### src/rtl/axi_lite_gpio_pkg.sv
// Shared register indices, response codes and byte-strobe merge helper for
// the axi_lite_gpio_slave peripheral.
package axi_lite_gpio_pkg;

   localparam logic [1:0] REG_OUT     = 2'd0;
   localparam logic [1:0] REG_IN      = 2'd1;
   localparam logic [1:0] REG_SCRATCH = 2'd2;
   localparam logic [1:0] REG_TIMER   = 2'd3;

   localparam logic [1:0] RESP_OKAY   = 2'b00;
   localparam logic [1:0] RESP_SLVERR = 2'b10;

   function automatic logic [31:0] apply_wstrb(input logic [31:0] old_val,
                                               input logic [31:0] new_val,
                                               input logic [3:0]  strb);
      logic [31:0] mask;
      mask = {{8{strb[3]}}, {8{strb[2]}}, {8{strb[1]}}, {8{strb[0]}}};
      return (old_val & ~mask) | (new_val & mask);
   endfunction

endpackage

### src/rtl/axi_lite_gpio_slave_sync.sv
// Parameterised-width two-flop synchronizer with synchronous active-high reset.
module gpio_sync #(
   parameter int WIDTH = 32
) (
   input  logic             clk_i,
   input  logic             rst_i,
   input  logic [WIDTH-1:0] d_i,
   output logic [WIDTH-1:0] q_o
);

   logic [WIDTH-1:0] meta_q;
   logic [WIDTH-1:0] sync_q;

   always_ff @(posedge clk_i) begin
      if (rst_i) begin
         meta_q <= '0;
         sync_q <= '0;
      end else begin
         meta_q <= d_i;
         sync_q <= meta_q;
      end
   end

   assign q_o = sync_q;

endmodule

### src/rtl/axi_lite_gpio_slave.sv
// AXI4-Lite GPIO responder: OUT, synchronized IN, SCRATCH and TIMER registers.
// Define AXI_GPIO_TIMER_EN to build the free-running TIMER; otherwise 0xC reads 0.
module axi_lite_gpio_slave
   import axi_lite_gpio_pkg::*;
#(
   parameter logic [31:0] OUT_RESET     = 32'h0000_0000,
   parameter logic [31:0] SCRATCH_RESET = 32'h0000_0000
) (
   input  logic        CLK,
   input  logic        RST,
   input  logic [3:0]  ARADDR,
   input  logic        ARVALID,
   output logic        ARREADY,
   output logic [31:0] RDATA,
   output logic [1:0]  RRESP,
   output logic        RVALID,
   input  logic        RREADY,
   input  logic [3:0]  AWADDR,
   input  logic        AWVALID,
   output logic        AWREADY,
   input  logic [31:0] WDATA,
   input  logic [3:0]  WSTRB,
   input  logic        WVALID,
   output logic        WREADY,
   output logic [1:0]  BRESP,
   output logic        BVALID,
   input  logic        BREADY,
   input  logic [31:0] GPIO_IN,
   output logic [31:0] GPIO_OUT
);

   logic        aw_held_q, aw_held_d;
   logic        w_held_q, w_held_d;
   logic [1:0]  awidx_q, awidx_d;
   logic [31:0] wdata_q, wdata_d;
   logic [3:0]  wstrb_q, wstrb_d;
   logic        bvalid_q, bvalid_d;
   logic [1:0]  bresp_q, bresp_d;
   logic        rvalid_q, rvalid_d;
   logic [31:0] rdata_q, rdata_d;
   logic [1:0]  rresp_q, rresp_d;
   logic [31:0] out_q, out_d;
   logic [31:0] scratch_q, scratch_d;
   logic [31:0] gpio_in_sync;
   logic [31:0] timer_rd;
   logic [31:0] rd_val;
   logic        aw_fire, w_fire, ar_fire, commit;
   logic        unused_addr_lsbs;

   assign unused_addr_lsbs = ^{ARADDR[1:0], AWADDR[1:0]};

   gpio_sync #(.WIDTH(32)) u_sync (
      .clk_i (CLK),
      .rst_i (RST),
      .d_i   (GPIO_IN),
      .q_o   (gpio_in_sync)
   );

   assign AWREADY = !aw_held_q && !bvalid_q && !RST;
   assign WREADY  = !w_held_q && !bvalid_q && !RST;
   assign ARREADY = !rvalid_q && !RST;

   assign aw_fire = AWVALID && AWREADY;
   assign w_fire  = WVALID && WREADY;
   assign ar_fire = ARVALID && ARREADY;
   assign commit  = aw_held_q && w_held_q;

`ifdef AXI_GPIO_TIMER_EN
   logic [31:0] timer_q;
   logic        timer_clr;

   always_ff @(posedge CLK) begin
      if (RST) timer_q <= '0;
      else     timer_q <= timer_clr ? 32'd0 : timer_q + 32'd1;
   end

   assign timer_rd = timer_q;
`else
   assign timer_rd = 32'd0;
`endif

   always_comb begin
      case (ARADDR[3:2])
         REG_OUT:     rd_val = out_q;
         REG_IN:      rd_val = gpio_in_sync;
         REG_SCRATCH: rd_val = scratch_q;
         default:     rd_val = timer_rd;
      endcase
   end

   always_comb begin
      aw_held_d = aw_held_q;
      w_held_d  = w_held_q;
      awidx_d   = awidx_q;
      wdata_d   = wdata_q;
      wstrb_d   = wstrb_q;
      bvalid_d  = bvalid_q;
      bresp_d   = bresp_q;
      rvalid_d  = rvalid_q;
      rdata_d   = rdata_q;
      rresp_d   = rresp_q;
      out_d     = out_q;
      scratch_d = scratch_q;
`ifdef AXI_GPIO_TIMER_EN
      timer_clr = 1'b0;
`endif

      if (aw_fire) begin
         aw_held_d = 1'b1;
         awidx_d   = AWADDR[3:2];
      end
      if (w_fire) begin
         w_held_d = 1'b1;
         wdata_d  = WDATA;
         wstrb_d  = WSTRB;
      end
      if (bvalid_q && BREADY) bvalid_d = 1'b0;

      // Commit only happens with BVALID low, since no AW/W is accepted while it is high.
      if (commit) begin
         aw_held_d = 1'b0;
         w_held_d  = 1'b0;
         bvalid_d  = 1'b1;
         bresp_d   = RESP_OKAY;
         case (awidx_q)
            REG_OUT:     out_d     = apply_wstrb(out_q, wdata_q, wstrb_q);
            REG_SCRATCH: scratch_d = apply_wstrb(scratch_q, wdata_q, wstrb_q);
            REG_IN:      bresp_d   = RESP_SLVERR;
`ifdef AXI_GPIO_TIMER_EN
            default:     timer_clr = 1'b1;
`else
            default:     bresp_d   = RESP_SLVERR;
`endif
         endcase
      end

      if (rvalid_q && RREADY) rvalid_d = 1'b0;
      if (ar_fire) begin
         rvalid_d = 1'b1;
         rdata_d  = rd_val;
         rresp_d  = RESP_OKAY;
      end
   end

   always_ff @(posedge CLK) begin
      if (RST) begin
         aw_held_q <= 1'b0;
         w_held_q  <= 1'b0;
         bvalid_q  <= 1'b0;
         bresp_q   <= RESP_OKAY;
         rvalid_q  <= 1'b0;
         rdata_q   <= '0;
         rresp_q   <= RESP_OKAY;
         out_q     <= OUT_RESET;
         scratch_q <= SCRATCH_RESET;
      end else begin
         aw_held_q <= aw_held_d;
         w_held_q  <= w_held_d;
         bvalid_q  <= bvalid_d;
         bresp_q   <= bresp_d;
         rvalid_q  <= rvalid_d;
         rdata_q   <= rdata_d;
         rresp_q   <= rresp_d;
         out_q     <= out_d;
         scratch_q <= scratch_d;
      end
   end

   // Held write payload is qualified by the flags, so it needs no reset.
   always_ff @(posedge CLK) begin
      awidx_q <= awidx_d;
      wdata_q <= wdata_d;
      wstrb_q <= wstrb_d;
   end

   assign RDATA    = rdata_q;
   assign RRESP    = rresp_q;
   assign RVALID   = rvalid_q;
   assign BRESP    = bresp_q;
   assign BVALID   = bvalid_q;
   assign GPIO_OUT = out_q;

endmodule

### config.mk
export PLATFORM = asap7
export DESIGN_NAME = axi_lite_gpio_slave
export DESIGN_NICKNAME = d
export VERILOG_FILES = /design/src/rtl/axi_lite_gpio_pkg.sv /design/src/rtl/axi_lite_gpio_slave_sync.sv /design/src/rtl/axi_lite_gpio_slave.sv
export SDC_FILE = /design/constraint.sdc
export NUM_CORES = 1
export LEC_CHECK = 0
export BUFFER_PORTS_ARGS = -buffer_cell BUFx3_ASAP7_75t_R
export CAP_MARGIN = 40
export CELL_PAD_IN_SITES_DETAIL_PLACEMENT = 0
export CELL_PAD_IN_SITES_GLOBAL_PLACEMENT = 1
export CORE_ASPECT_RATIO = 1.1
export CORE_UTILIZATION = 45
export CORNER = BC
export DETAILED_ROUTE_END_ITERATION = 7
export PLACE_DENSITY = 0.8
export SYNTH_ARGS = -nofsm -noshare
export SYNTH_HDL_FRONTEND = slang
export SYNTH_HIERARCHICAL = 1
export SYNTH_MINIMUM_KEEP_SIZE = 0
export SYNTH_SLANG_ARGS = --single-unit
### constraint.sdc
# times in ps, capacitances in fF
create_clock -name CLK -period 240 [get_ports CLK]
set_input_delay 60 -clock CLK [delete_from_list [all_inputs] [get_ports CLK]]
set_output_delay 60 -clock CLK [all_outputs]
set_load 2 [all_outputs]
### asap7_excerpts/config.mk
# From asap7/config.mk (excerpt)
# A value set with ?= is a default, which the design's own settings replace.
export DONT_USE_CELLS          = *x1p*_ASAP7* *xp*_ASAP7*
export DONT_USE_CELLS          += SDF* ICG*
export PLACE_DENSITY ?= 0.60
export MIN_ROUTING_LAYER       ?= M2
export MIN_CLK_ROUTING_LAYER   ?= M4
export MAX_ROUTING_LAYER       ?= M7
### asap7_excerpts/tech.lef
# From asap7/lef/asap7_tech_1x_201209.lef (excerpt)
LAYER M1
  TYPE ROUTING ;
  DIRECTION VERTICAL ;
  PITCH 0.036 ;
  WIDTH 0.018 ;
END M1
LAYER M2
  TYPE ROUTING ;
  DIRECTION HORIZONTAL ;
  WIDTH 0.018 ;
  PITCH 0.045 0.036 ;
END M2
LAYER M3
  TYPE ROUTING ;
  DIRECTION VERTICAL ;
  PITCH 0.036 ;
  WIDTH 0.018 ;
END M3
LAYER M4
  TYPE ROUTING ;
  DIRECTION HORIZONTAL ;
  PITCH 0.048 ;
  WIDTH 0.024 ;
END M4
LAYER M5
  TYPE ROUTING ;
  DIRECTION VERTICAL ;
  PITCH 0.048 ;
  WIDTH 0.024 ;
END M5
LAYER M6
  TYPE ROUTING ;
  DIRECTION HORIZONTAL ;
  PITCH 0.064 ;
  WIDTH 0.032 ;
END M6
LAYER M7
  TYPE ROUTING ;
  DIRECTION VERTICAL ;
  PITCH 0.064 ;
  WIDTH 0.032 ;
  TYPE ROUTING ;
  DIRECTION VERTICAL ;
END M7
# From asap7/lef/asap7sc7p5t_28_R_1x_220121a.lef (excerpt)
SITE asap7sc7p5t
  CLASS CORE ;
  SIZE 0.054 BY 0.270 ;
END asap7sc7p5t
### asap7_excerpts/setRC.tcl
# From asap7/setRC.tcl (excerpt)
# kohm/um and fF/um, for estimates until the routed wires are extracted.
set_layer_rc -layer M2 -resistance 4.62311E-02 -capacitance 1.84542E-01
set_layer_rc -layer M3 -resistance 3.63251E-02 -capacitance 1.53955E-01
set_layer_rc -layer M4 -resistance 2.03083E-02 -capacitance 1.89434E-01
set_layer_rc -layer M5 -resistance 1.93005E-02 -capacitance 1.71593E-01
set_layer_rc -layer M6 -resistance 1.18619E-02 -capacitance 1.76146E-01
set_layer_rc -layer M7 -resistance 1.25311E-02 -capacitance 1.47030E-01
set_wire_rc -signal -resistance 3.23151E-02 -capacitance 1.73323E-01
set_wire_rc -clock -resistance 5.13971E-02 -capacitance 1.44549E-01
### asap7_excerpts/cells.lib
/* An excerpt, not the whole library; the values are those that the flow read. It holds, for a
   selection of cell families, the type with the most instances after synthesis of the first run.
   Some cells of the worst setup path after synthesis of the first run are included. Some of that
   path's arcs have their delay table, in full. All files have the units and conditions of the
   first. Other cells, attributes and tables are omitted. */
/* asap7/lib/NLDM/asap7sc7p5t_AO_RVT_FF_nldm_211120.lib.gz */
library (asap7sc7p5t_AO_RVT_FF_nldm_211120) {
  delay_model : table_lookup;
  capacitive_load_unit (1,ff);
  leakage_power_unit : "1pW";
  time_unit : "1ps";
  voltage_unit : "1V";
  input_threshold_pct_fall : 50;
  input_threshold_pct_rise : 50;
  nom_temperature : 0;
  nom_voltage : 0.77;
  output_threshold_pct_fall : 50;
  output_threshold_pct_rise : 50;
  slew_lower_threshold_pct_fall : 10;
  slew_lower_threshold_pct_rise : 10;
  slew_upper_threshold_pct_fall : 90;
  slew_upper_threshold_pct_rise : 90;
  operating_conditions (PVT_0P77V_0C) {
    process : 1;
    temperature : 0;
    voltage : 0.77;
  }
  cell (AO21x1_ASAP7_75t_R) {
    area : 0.08748;
    leakage_power () {
      value : 82.0151;
    }
    pin (Y) {
      direction : output;
      function : "(A1 * A2) + (B)";
    }
    pin (A1) {
      direction : input;
      capacitance : 0.620008;
    }
    pin (A2) {
      direction : input;
      capacitance : 0.634173;
    }
    pin (B) {
      direction : input;
      capacitance : 0.634463;
    }
  }
}
/* asap7/lib/NLDM/asap7sc7p5t_INVBUF_RVT_FF_nldm_220122.lib.gz */
library (asap7sc7p5t_INVBUF_RVT_FF_nldm_211120) {
  lu_table_template (delay_template_7x7_x1) {
    variable_1 : input_net_transition;
    variable_2 : total_output_net_capacitance;
  }
  cell (BUFx2_ASAP7_75t_R) {
    area : 0.0729;
    pin (Y) {
      direction : output;
      function : "A";
      timing () {
        related_pin : "A";
        timing_sense : positive_unate;
        timing_type : combinational;
        cell_rise (delay_template_7x7_x1) {
          index_1 ("5, 10, 20, 40, 80, 160, 320");
          index_2 ("1.44, 2.88, 5.76, 11.52, 23.04, 46.08, 92.16");
          values ( \
            "12.833, 15.1458, 19.2469, 27.0069, 42.2618, 72.6543, 133.354", \
            "14.375, 16.6819, 20.7855, 28.5441, 43.7948, 74.1835, 134.892", \
            "17.1077, 19.4002, 23.4934, 31.2509, 46.5124, 76.8973, 137.61", \
            "20.8177, 23.184, 27.2907, 35.1222, 50.3904, 80.7705, 141.482", \
            "25.6039, 28.1015, 32.3042, 40.0777, 55.4388, 85.8452, 146.558", \
            "31.6728, 34.398, 38.8072, 46.5747, 61.8341, 92.0182, 152.527", \
            "38.4882, 41.6179, 46.4592, 54.3858, 69.8277, 100.137, 160.306" \
          );
        }
      }
    }
    pin (A) {
      direction : input;
      capacitance : 0.577042;
    }
  }
  cell (INVx1_ASAP7_75t_R) {
    area : 0.04374;
    leakage_power () {
      value : 32.6162;
    }
    pin (Y) {
      direction : output;
      function : "!A";
      timing () {
        related_pin : "A";
        timing_sense : negative_unate;
        timing_type : combinational;
        cell_rise (delay_template_7x7_x1) {
          index_1 ("5, 10, 20, 40, 80, 160, 320");
          index_2 ("0.72, 1.44, 2.88, 5.76, 11.52, 23.04, 46.08");
          values ( \
            "5.14806, 7.10554, 10.9386, 18.4988, 33.611, 63.8098, 124.057", \
            "6.61307, 8.77241, 12.5882, 20.1878, 35.2695, 65.3812, 125.717", \
            "8.68634, 11.5546, 16.0743, 23.6779, 38.7117, 68.7532, 129.057", \
            "11.5826, 15.3862, 21.4407, 30.6086, 45.8807, 76.0423, 136.01", \
            "15.5679, 20.7902, 28.861, 41.2033, 59.6935, 89.9615, 149.886", \
            "21.3729, 28.3053, 39.0587, 55.8996, 80.5968, 117.616, 178.899", \
            "30.1036, 39.2435, 53.6985, 75.924, 109.691, 159.007, 233.942" \
          );
        }
      }
    }
    pin (A) {
      direction : input;
      capacitance : 0.683716;
    }
  }
}
/* asap7/lib/NLDM/asap7sc7p5t_SIMPLE_RVT_FF_nldm_211120.lib.gz */
library (asap7sc7p5t_SIMPLE_RVT_FF_nldm_250407) {
  lu_table_template (delay_template_7x7) {
    variable_1 : input_net_transition;
    variable_2 : total_output_net_capacitance;
  }
  cell (AND2x2_ASAP7_75t_R) {
    area : 0.08748;
    pin (Y) {
      direction : output;
      function : "(A * B)";
      timing () {
        related_pin : "B";
        timing_sense : positive_unate;
        timing_type : combinational;
        cell_rise (delay_template_7x7) {
          index_1 ("5, 10, 20, 40, 80, 160, 320");
          index_2 ("1.44, 2.88, 5.76, 11.52, 23.04, 46.08, 92.16");
          values ( \
            "14.5526, 17.064, 21.3821, 29.3052, 44.6323, 75.0805, 135.871", \
            "16.0074, 18.5079, 22.8394, 30.7643, 46.0984, 76.553, 137.348", \
            "18.674, 21.1732, 25.5252, 33.439, 48.7714, 79.2408, 140.036", \
            "22.2, 24.7497, 29.1523, 37.1895, 52.5519, 83.0027, 143.811", \
            "26.787, 29.3834, 33.8191, 41.8233, 57.2419, 87.7866, 148.593", \
            "32.2677, 35.0826, 39.6322, 47.6557, 62.9111, 93.4601, 154.605", \
            "38.3376, 41.5458, 46.4652, 54.6509, 69.957, 100.328, 161.188" \
          );
        }
      }
    }
    pin (A) {
      direction : input;
      capacitance : 0.565527;
    }
    pin (B) {
      direction : input;
      capacitance : 0.577011;
    }
  }
  cell (NAND2x1_ASAP7_75t_R) {
    area : 0.08748;
    cell_leakage_power : 73.0228;
    leakage_power () {
      value : 73.0228;
    }
    pin (Y) {
      direction : output;
      function : "(!A) + (!B)";
    }
    pin (A) {
      direction : input;
      capacitance : 1.07898;
    }
    pin (B) {
      direction : input;
      capacitance : 1.08055;
    }
  }
}
/* asap7/lib/NLDM/asap7sc7p5t_SEQ_RVT_FF_nldm_220123.lib */
library (asap7sc7p5t_SEQ_RVT_FF_nldm_220123) {
  cell (DFFHQNx1_ASAP7_75t_R) {
    area : 0.2916;
    leakage_power () {
      value : 150.698;
    }
    pin (QN) {
      direction : output;
      function : "IQN";
    }
    pin (CLK) {
      direction : input;
      capacitance : 0.52201;
    }
    pin (D) {
      direction : input;
      capacitance : 0.62135;
    }
    ff (IQN,IQNN) {
      clocked_on : "CLK";
      next_state : "!D";
    }
  }
}
### Word level (Yosys, flattened, before mapping)

Index checks and enable logic that the tools add are counted.

* equal/unequal tests: 3
* multiplexer cells: 6
* bitwise logic cells: 6
* reduce and logical (&&, ||, !) cells: 24

Operators with widths (count)
* AND 32 bit: 3
* one-hot mux 32 bit (3 select lines): 1
* OR 32 bit: 2
* inverter 32 bit: 1
* logical AND 1 bit: 11
* zero test 1 bit: 5
* == test 2 bit, second input constant: 2
* zero test 2 bit: 2
* two-way mux 1 bit: 4
* AND reduction 2 bit: 2
* nonzero test 2 bit: 2
* OR reduction 2 bit: 2
* == test 2 x 1 -> 1 bit, second input constant: 1
* two-way mux 2 bit: 1

* register bits: 204
* output and inout bits: 73
* logic and storage cells: 52

### Longest topological paths before layout

Gate-level depths: netlist of the first run.

* depth after elaboration: 4
* depth in mapped cells: 7
* mapped depth without buffers: 4

### Hierarchy

Netlist of the first run, hierarchy kept.

Modules (own cells, without submodules)
* axi_lite_gpio_slave: instances 1, cells an instance 686, area an instance 88.530 um2, seq. area each 40.532 um2
* gpio_sync: instances 1, cells an instance 168, area an instance 29.043 um2, seq. area each 18.662 um2

### Least setup slack after synthesis of the first run

OpenSTA, ideal clock, no wires.

* path kind: input port to output port
* start point: input port RST
* end point: output port ARREADY
* arrival time: 134.1 ps
* required time: 180.0 ps
* path slack: 45.9 ps
* stages: 4
* path through: INVx1 > BUFx2 > BUFx2 > AND2x2

* word-level cells in the longest chain between the ends: 2

RTL lines
* start: declaration: RTL line axi_lite_gpio_slave.sv:10 `input logic RST,`
* zero test 1 bit: RTL line axi_lite_gpio_slave.sv:61 `assign ARREADY = !rvalid_q && !RST;`
* logical AND 1 bit: RTL line axi_lite_gpio_slave.sv:61
* end: declaration: RTL line axi_lite_gpio_slave.sv:13 `output logic ARREADY,`

Every way passes these cells.

### Final worst setup path of the first run

* start point: register aw_held_q
* end point: output port AWREADY

* word-level cells in the longest chain between the ends: 3

RTL lines
* start: declaration: RTL line axi_lite_gpio_slave.sv:32 `logic aw_held_q, aw_held_d;`
* start signal: assignment: RTL line axi_lite_gpio_slave.sv:157 `aw_held_q <= aw_held_d;`
* zero test 1 bit: RTL line axi_lite_gpio_slave.sv:59 `assign AWREADY = !aw_held_q && !bvalid_q && !RST;`
* logical AND 1 bit (2 in a row): RTL line axi_lite_gpio_slave.sv:59
* end: declaration: RTL line axi_lite_gpio_slave.sv:20 `output logic AWREADY,`

Every way passes these cells.

### Use of the excerpt's cells after synthesis of the first run

Cells by type
* DFFHQNx1: count 203, area of all instances 59.195 um2
* INVx1: count 139, area of all instances 6.080 um2
* AO21x1: count 108, area of all instances 9.448 um2
* NAND2x1: count 78, area of all instances 6.823 um2
* BUFx2: count 35, area of all instances 2.552 um2
* AND2x2: count 4, area of all instances 0.350 um2
* types not in the excerpt (23): count 287, area of all instances 33.126 um2
* total: count 854, area of all instances 117.573 um2

### Cell delays on the worst setup path before layout of the first run

OpenSTA, ideal clock, no wires.

* path kind: input port to output port
* input arrival: 60.0 ps

Arcs
* INVx1: timing arc A to Y, edge in and out fall to rise, input transition 0.0 ps, fanout 5, load capacitance 2.96 fF, cell delay 9.5 ps, output arrival 69.5 ps
* BUFx2: timing arc A to Y, edge in and out rise to rise, input transition 18.6 ps, fanout 10, load capacitance 6.00 fF, cell delay 23.4 ps, output arrival 92.9 ps
* BUFx2: timing arc A to Y, edge in and out rise to rise, input transition 20.8 ps, fanout 10, load capacitance 4.79 fF, cell delay 22.3 ps, output arrival 115.2 ps
* AND2x2: timing arc B to Y, edge in and out rise to rise, input transition 17.4 ps, fanout 1, load capacitance 2.00 fF, cell delay 19.0 ps, output arrival 134.1 ps

* arrival time: 134.1 ps
* required time: 180.0 ps
* path slack: 45.9 ps

==> flow_metrics.env, run 1 <==
export IMPL_min_period_ps=231
export IMPL_gp_congestion=0.515
export IMPL_pwr_share_seq_pct=52.3
export IMPL_cts_buffer_depth=3
export IMPL_ys_ff_latch=203
export IMPL_timing_rr_start="w_held_q"
export IMPL_startpoint_type="flip-flop"
export IMPL_r2r_end="scratch_q[1]"
export IMPL_cts_resized_gates=0
export IMPL_tritoncts="built"
export IMPL_rr_worst_depth=4
export IMPL_start_util_pct=45.8
export IMPL_via_per_inst=6.37
export IMPL_end_kind="primary output"
export IMPL_power_internal_mw=2.17
export IMPL_netSwitchingFraction_pct=24.8
export IMPL_drt_pass1_iter_count=4
export IMPL_syn_inst=854
export IMPL_post_synth_top_count_cell="DFFHQNx1"
export IMPL_seqCellArea_sq_um=59.2
export IMPL_port_buffers=148
export IMPL_yosysTopAreaCell="DFFHQNx1"
export IMPL_finalHoldViolCount=0
export IMPL_path_max_fanout=9
export IMPL_insertedDiodeCount=0
export IMPL_ir_worst_vdd_mv=7.85
export IMPL_synthTopCellsByCount="DFFHQNx1 (203), INVx1 (139), AO21x1 (108)"
export IMPL_yosys_warnings=33
export IMPL_grt_pass1_vias=7009
export IMPL_grt_max_degree=45
export IMPL_skew_ps=3.81
export IMPL_core_area_sq_um=257
export IMPL_synth_top_flop_cell="DFFHQNx1"
export IMPL_clk_latency_ps=69
export IMPL_worst_endpoint_required_ps=180
export IMPL_post_route_drc_count=0
export IMPL_cts_htree_levels=1
export IMPL_drive_gt1_share_pct=39.4
export IMPL_power_mw=2.89
export IMPL_gr_total_overflow=0
export IMPL_seq_area_frac_synth_pct=50.3
export IMPL_fp_dieArea_sq_um=330
export IMPL_post_dp_hpwl_mm=1.56
export IMPL_combPwrFrac_pct=16.0
export IMPL_worstMarginPinSlew_ps=102
export IMPL_ioPinCount=156
export IMPL_vias=7538
export IMPL_final_cell_count_no_fill=1184
export IMPL_p_leak_nw=89.0
export IMPL_clkPwrFrac_pct=31.8
export IMPL_fp_dieH_um=19.0
export IMPL_drv_cap=0
export IMPL_cts_sinks=203
export IMPL_async_flop_share_pct=0
export IMPL_grt_setup_unrepaired="false"
export IMPL_status="finished, final reports clean"
export IMPL_root_buffer="BUFx4"
export IMPL_wirelength_mm=2.26
export IMPL_finalSetupTns_ps=0
export IMPL_critPathCapture="AWREADY"
export IMPL_synth_distinct_cells=29
export IMPL_rows=62
export IMPL_place_inst=1086
export IMPL_clk_transition_reported_paths_ps=12
export IMPL_fmax_mhz=4330
export IMPL_grt_first_pass_wirelength_mm=3.42
export IMPL_n_fill_cell=1381
export IMPL_power_density_nw_per_um2=20800
export IMPL_yosysTopAreaCellShare_pct=50.3
export IMPL_cts_buffers=23
export IMPL_wl_per_cell_um=1.91
export IMPL_rrSetupSlack_ps=44
export IMPL_die_w_um=17.4
export IMPL_syn_mean_instance_area_sq_um=0.138
export IMPL_critical_path_arrival_ps=171
export IMPL_syn_to_final_growth_pct=18.3
export IMPL_switchingPower_mw=0.719
export IMPL_hold_path_class="in -> reg"
export IMPL_synthTopCellsByArea="DFFHQNx1 (50%), AO21x1 (8.0%), OA211x2 (7.5%)"
export IMPL_finalMaxSlewViolations=0
export IMPL_crit_path_start="aw_held_q"
export IMPL_antenna_left=0
export IMPL_fin_crit_sh_pct=96.2
export IMPL_syn_area_sq_um=118
export IMPL_ctsHoldBuffers=30
export IMPL_fin_nets=1132
export IMPL_setup_violations_final=0
export IMPL_grt_use_total_pct=8.04
export IMPL_multiInputGateArea_sq_um=45.6
export IMPL_cts_post_setup_buffers_inserted=0
export IMPL_drt_iter0_markers=141
export IMPL_relSlewSlack_pct=68.1
export IMPL_path_class="reg -> out"
metrics by stage:
stage	utilization (%)	setup WS, ps	hold slack, ps	cell area [sq um]
after floorplan	-	45.9	32.6	118
after global placement	50.5	32.5	33.0	130
after detailed placement	50.5	32.2	33.0	130
after CTS	53.3	5.16	0.0276	137
after global routing	54.2	1.45	0.0988	139
final	54.2	9.23	4.26	139
routing by layer:
layer | wire [um] | vias to the layer above | GRT usage, %
M1 | - | 3129 | -
M2 | 883 | 3985 | 17.1
M3 | 1100 | 307 | 16.5
M4 | 170 | 117 | 2.64
M5 | 109 | 0 | 2.93
M6 | 0 | 0 | 0
M7 | 0 | - | 0
sequential cells by signal, indices dropped and copies added (netlist names):
register and cells:
BVALID 1, aw_held_q 1, w_held_q 1, scratch_q 32
wstrb_q 4, u_sync/meta_q 32, GPIO_OUT 32, wdata_q 32
BRESP 1, RVALID 1, RDATA 32, awidx_q 2
u_sync/q_o 32
worst max-delay path: stages (launching register included):
cell      delay (ps)
DFFHQNx1          60
AND3x1            27
BUFx3             15
logic make-up after synthesis:
group	share of synthesized area (%)
AO/OA/AOI/OAI	21.2
buffers and inverters	10.9
flip-flops	50.3
other	0.0372
AND/OR/NAND/NOR	17.6
layout make-up:
class | count | share of cell area (%)
tie cells | 3 | 0.0943
inverters | 141 | 4.54
flip-flops and latches | 203 | 42.6
clock buffers | 36 | 3.54
multi-input cells | 449 | 32.8
repair buffers | 228 | 13.9
well taps | 124 | 2.60
power by group through the flow:
stage / combinational (mW) / clock (mW) / sequential, mW
detailed placement: 0.440 / 0 / 1.55
global route: 0.483 / 0.972 / 1.52
finish: 0.462 / 0.919 / 1.51
global placement: 0.437 / 0 / 1.55
floorplan: 0.348 / 0 / 1.54
CTS: 0.453 / 0.933 / 1.51
cell usage in the layout, fill, tap and decap left out:
cell type and n:
INVx1 138, AND2x2 4, DFFHQNx1 203, BUFx2 71, OR2x2 3, NAND2x1 78
OAI21x1 5, OAI22x1 1, AND4x1 2, OR4x1 5, BUFx3 161, INVx2 1
AND2x4 30, AND3x1 3, AO21x1 108, BUFx4 3, OA222x2 5, INVx3 1
OA21x2 28, TIELOx1 3, AO32x1 2, AND4x2 2, OR3x1 6, INVx8 1
NOR2x1 72, BUFx4f 4, BUFx6f 5, AND5x2 3, OA211x2 76, BUFx8 20
AOI21x1 16
worst min-delay path by stage:
stage | start | to | slack (ps) | cells past startpoint
4_1_cts | WSTRB[0] | wstrb_q[0] | 0.03 | 2
3_5_place_dp | u_sync/meta_q[15] | u_sync/q_o[15] | 33 | 1
2_1_floorplan | u_sync/meta_q[0] | u_sync/q_o[0] | 33 | 1
5_1_grt | WDATA[20] | wdata_q[20] | 0.1 | 2
6_report | WDATA[20] | wdata_q[20] | 4 | 2
3_3_place_gp | u_sync/meta_q[20] | u_sync/q_o[20] | 33 | 1
(Power assumes the default switching activity.)
==> run 2: changes to the inputs <==
--- a/config.mk
+++ b/config.mk
@@ -14,6 +14,7 @@
 export CORNER = BC
 export DETAILED_ROUTE_END_ITERATION = 7
 export PLACE_DENSITY = 0.8
+export SETUP_SLACK_MARGIN = 15.0
 export SYNTH_ARGS = -nofsm -noshare
 export SYNTH_HDL_FRONTEND = slang
 export SYNTH_HIERARCHICAL = 1
==> flow_metrics.env, run 2 (synthesized netlist as in run 1, its figures left out) <==
export IMPL_status="finished, final reports clean"
export IMPL_rrSetupSlack_ps=46
export IMPL_relSlewSlack_pct=68.0
export IMPL_crit_buf_inv=1
export IMPL_grt_setup_unrepaired="false"
export IMPL_min_period_ps=218
export IMPL_fin_nets=1132
export IMPL_skew_ps=4.00
export IMPL_path_depth=2
export IMPL_pwr_share_seq_pct=52.2
export IMPL_root_buffer="BUFx4"
export IMPL_tritoncts="built"
export IMPL_power_density_nw_per_um2=20800
export IMPL_port_buffers=148
export IMPL_pre_cts_ws_ps=32.2
export IMPL_clkPwrFrac_pct=31.7
export IMPL_combPwrFrac_pct=16.1
export IMPL_die_w_um=17.4
export IMPL_layout_common_cells="DFFHQNx1 (200), BUFx3 (162), INVx1 (138), AO21x1 (108), NAND2x1 (78)"
export IMPL_r2r_end="scratch_q[1]"
export IMPL_cp_slowest_cell="DFFHQNx2"
export IMPL_post_route_util_pct=54.2
export IMPL_hold_path_class="in -> reg"
export IMPL_ir_worst_vdd_mv=7.87
export IMPL_timing_rr_start="w_held_q"
export IMPL_post_dp_hpwl_mm=1.56
export IMPL_via_per_inst=6.39
export IMPL_vias=7569
export IMPL_drive_gt1_share_pct=39.7
export IMPL_grt_first_pass_wirelength_mm=3.43
export IMPL_clk_latency_ps=69
export IMPL_p_leak_nw=89.5
export IMPL_gp_congestion=0.515
export IMPL_drv_cap=0
export IMPL_netSwitchingFraction_pct=24.8
export IMPL_ioPinCount=156
export IMPL_path_class="reg -> out"
export IMPL_startpoint_type="flip-flop"
export IMPL_rows=62
export IMPL_power_internal_mw=2.18
export IMPL_cp_top_family="flip-flops"
export IMPL_cts_buffer_depth=3
export IMPL_wirelength_mm=2.27
export IMPL_rr_worst_depth=4
export IMPL_grt_use_total_pct=8.04
export IMPL_gr_total_overflow=0
export IMPL_path_max_fanout=5
export IMPL_grt_max_degree=45
export IMPL_fp_dieArea_sq_um=330
export IMPL_critPathCapture="AWREADY"
export IMPL_finalMaxSlewViolations=0
export IMPL_core_area_sq_um=257
export IMPL_syn_to_final_growth_pct=18.4
export IMPL_fp_dieH_um=19.0
export IMPL_finalSetupTns_ps=0
export IMPL_n_fill_cell=1383
export IMPL_path_cells="AND3x1 -> BUFx3"
export IMPL_drt_pass1_iter_count=4
export IMPL_grt_pass1_vias=7018
export IMPL_worstMarginPinSlew_ps=102
export IMPL_cts_htree_levels=1
export IMPL_antenna_left=0
export IMPL_wl_per_cell_um=1.91
export IMPL_cts_sinks=203
export IMPL_fin_crit_sh_pct=90.7
export IMPL_drt_iter0_markers=154
export IMPL_fmax_mhz=4590
export IMPL_post_route_drc_count=0
export IMPL_clk_transition_reported_paths_ps=12
export IMPL_end_kind="primary output"
export IMPL_setup_violations_final=0
export IMPL_layout_setup_ws_ps=22.2
export IMPL_power_mw=2.90
export IMPL_critical_path_arrival_ps=158
export IMPL_final_common_cell="DFFHQNx1"
export IMPL_finalHoldViolCount=0
export IMPL_switchingPower_mw=0.719
export IMPL_start_util_pct=45.8
export IMPL_crit_path_start="BVALID"
export IMPL_worst_endpoint_required_ps=180
export IMPL_cts_buffers=23
export IMPL_cpPeakStageDelay_ps=49
export IMPL_insertedDiodeCount=0
## run 2: cell count changes in the layout (fill, tap and decap cells not counted)
| cell | change |
|---|---|
| BUFx2 | -2 |
| BUFx3 | +1 |
| BUFx6f | +1 |
| DFFHQNx1 | -3 |
| DFFHQNx2 | +3 |
## run 2: repair_timing
item | 4_1_cts | 5_1_grt
hold buffers | 30 | 30
setup endpoints to repair | 2 | 2
hold endpoints to repair | 30 | 30
gates resized for setup | 2 | 1
setup buffers | 1 | 1
## run 2: worst min path at each step
stage	start	end	slack (ps)	cells past startpoint
after CTS	WSTRB[0]	wstrb_q[0]	0.03	2
after global routing	WDATA[20]	wdata_q[20]	0.1	2
after global placement	u_sync/meta_q[20]	u_sync/q_o[20]	33	1
after floorplan	u_sync/meta_q[0]	u_sync/q_o[0]	33	1
final	WDATA[20]	wdata_q[20]	4	2
after detailed placement	u_sync/meta_q[15]	u_sync/q_o[15]	33	1
## run 2: cell type report
class	instances	area (sq um)	area share, %
Timing Repair Buffer	228	19.4	13.9
Tie cell	3	0.131	0.0942
Inverter	141	6.31	4.53
Sequential cell	203	59.2	42.5
Clock buffer	36	4.93	3.54
Multi-Input combinational cell	449	45.6	32.7
Tap cell	124	3.62	2.60
## run 2: metrics by stage
step | instances | cell area [sq um] | hold WS (ps)
2_1_floorplan | 856 | 118 | 32.6
3_3_place_gp | 1086 | 130 | 33.0
3_5_place_dp | 1086 | 130 | 33.0
4_1_cts | 1153 | 137 | 0.0276
5_1_grt | 1184 | 139 | 0.0988
6_report | 1184 | 139 | 4.30
## run 2: power groups by stage
stage	Clock, mW	Sequential, mW	Combinational, mW
6_report	0.919	1.51	0.465
5_1_grt	0.972	1.52	0.487
4_1_cts	0.933	1.51	0.456
3_5_place_dp	0	1.55	0.440
3_3_place_gp	0	1.55	0.437
2_1_floorplan	0	1.54	0.348
## run 2: worst reg2reg max path: stages (launching register included)
cell,delay [ps]
DFFHQNx2,51
OR2x2,24
OR4x1,63
NAND2x1,23
OA211x2,22
## run 2: metal layers
metal	global-route usage [%]	wire length, um	up-vias
M1	-	-	3129
M2	17.1	867	3995
M3	16.6	1110	326
M4	2.64	182	119
M5	2.93	109	0
M6	0	0	0
M7	0	0	-
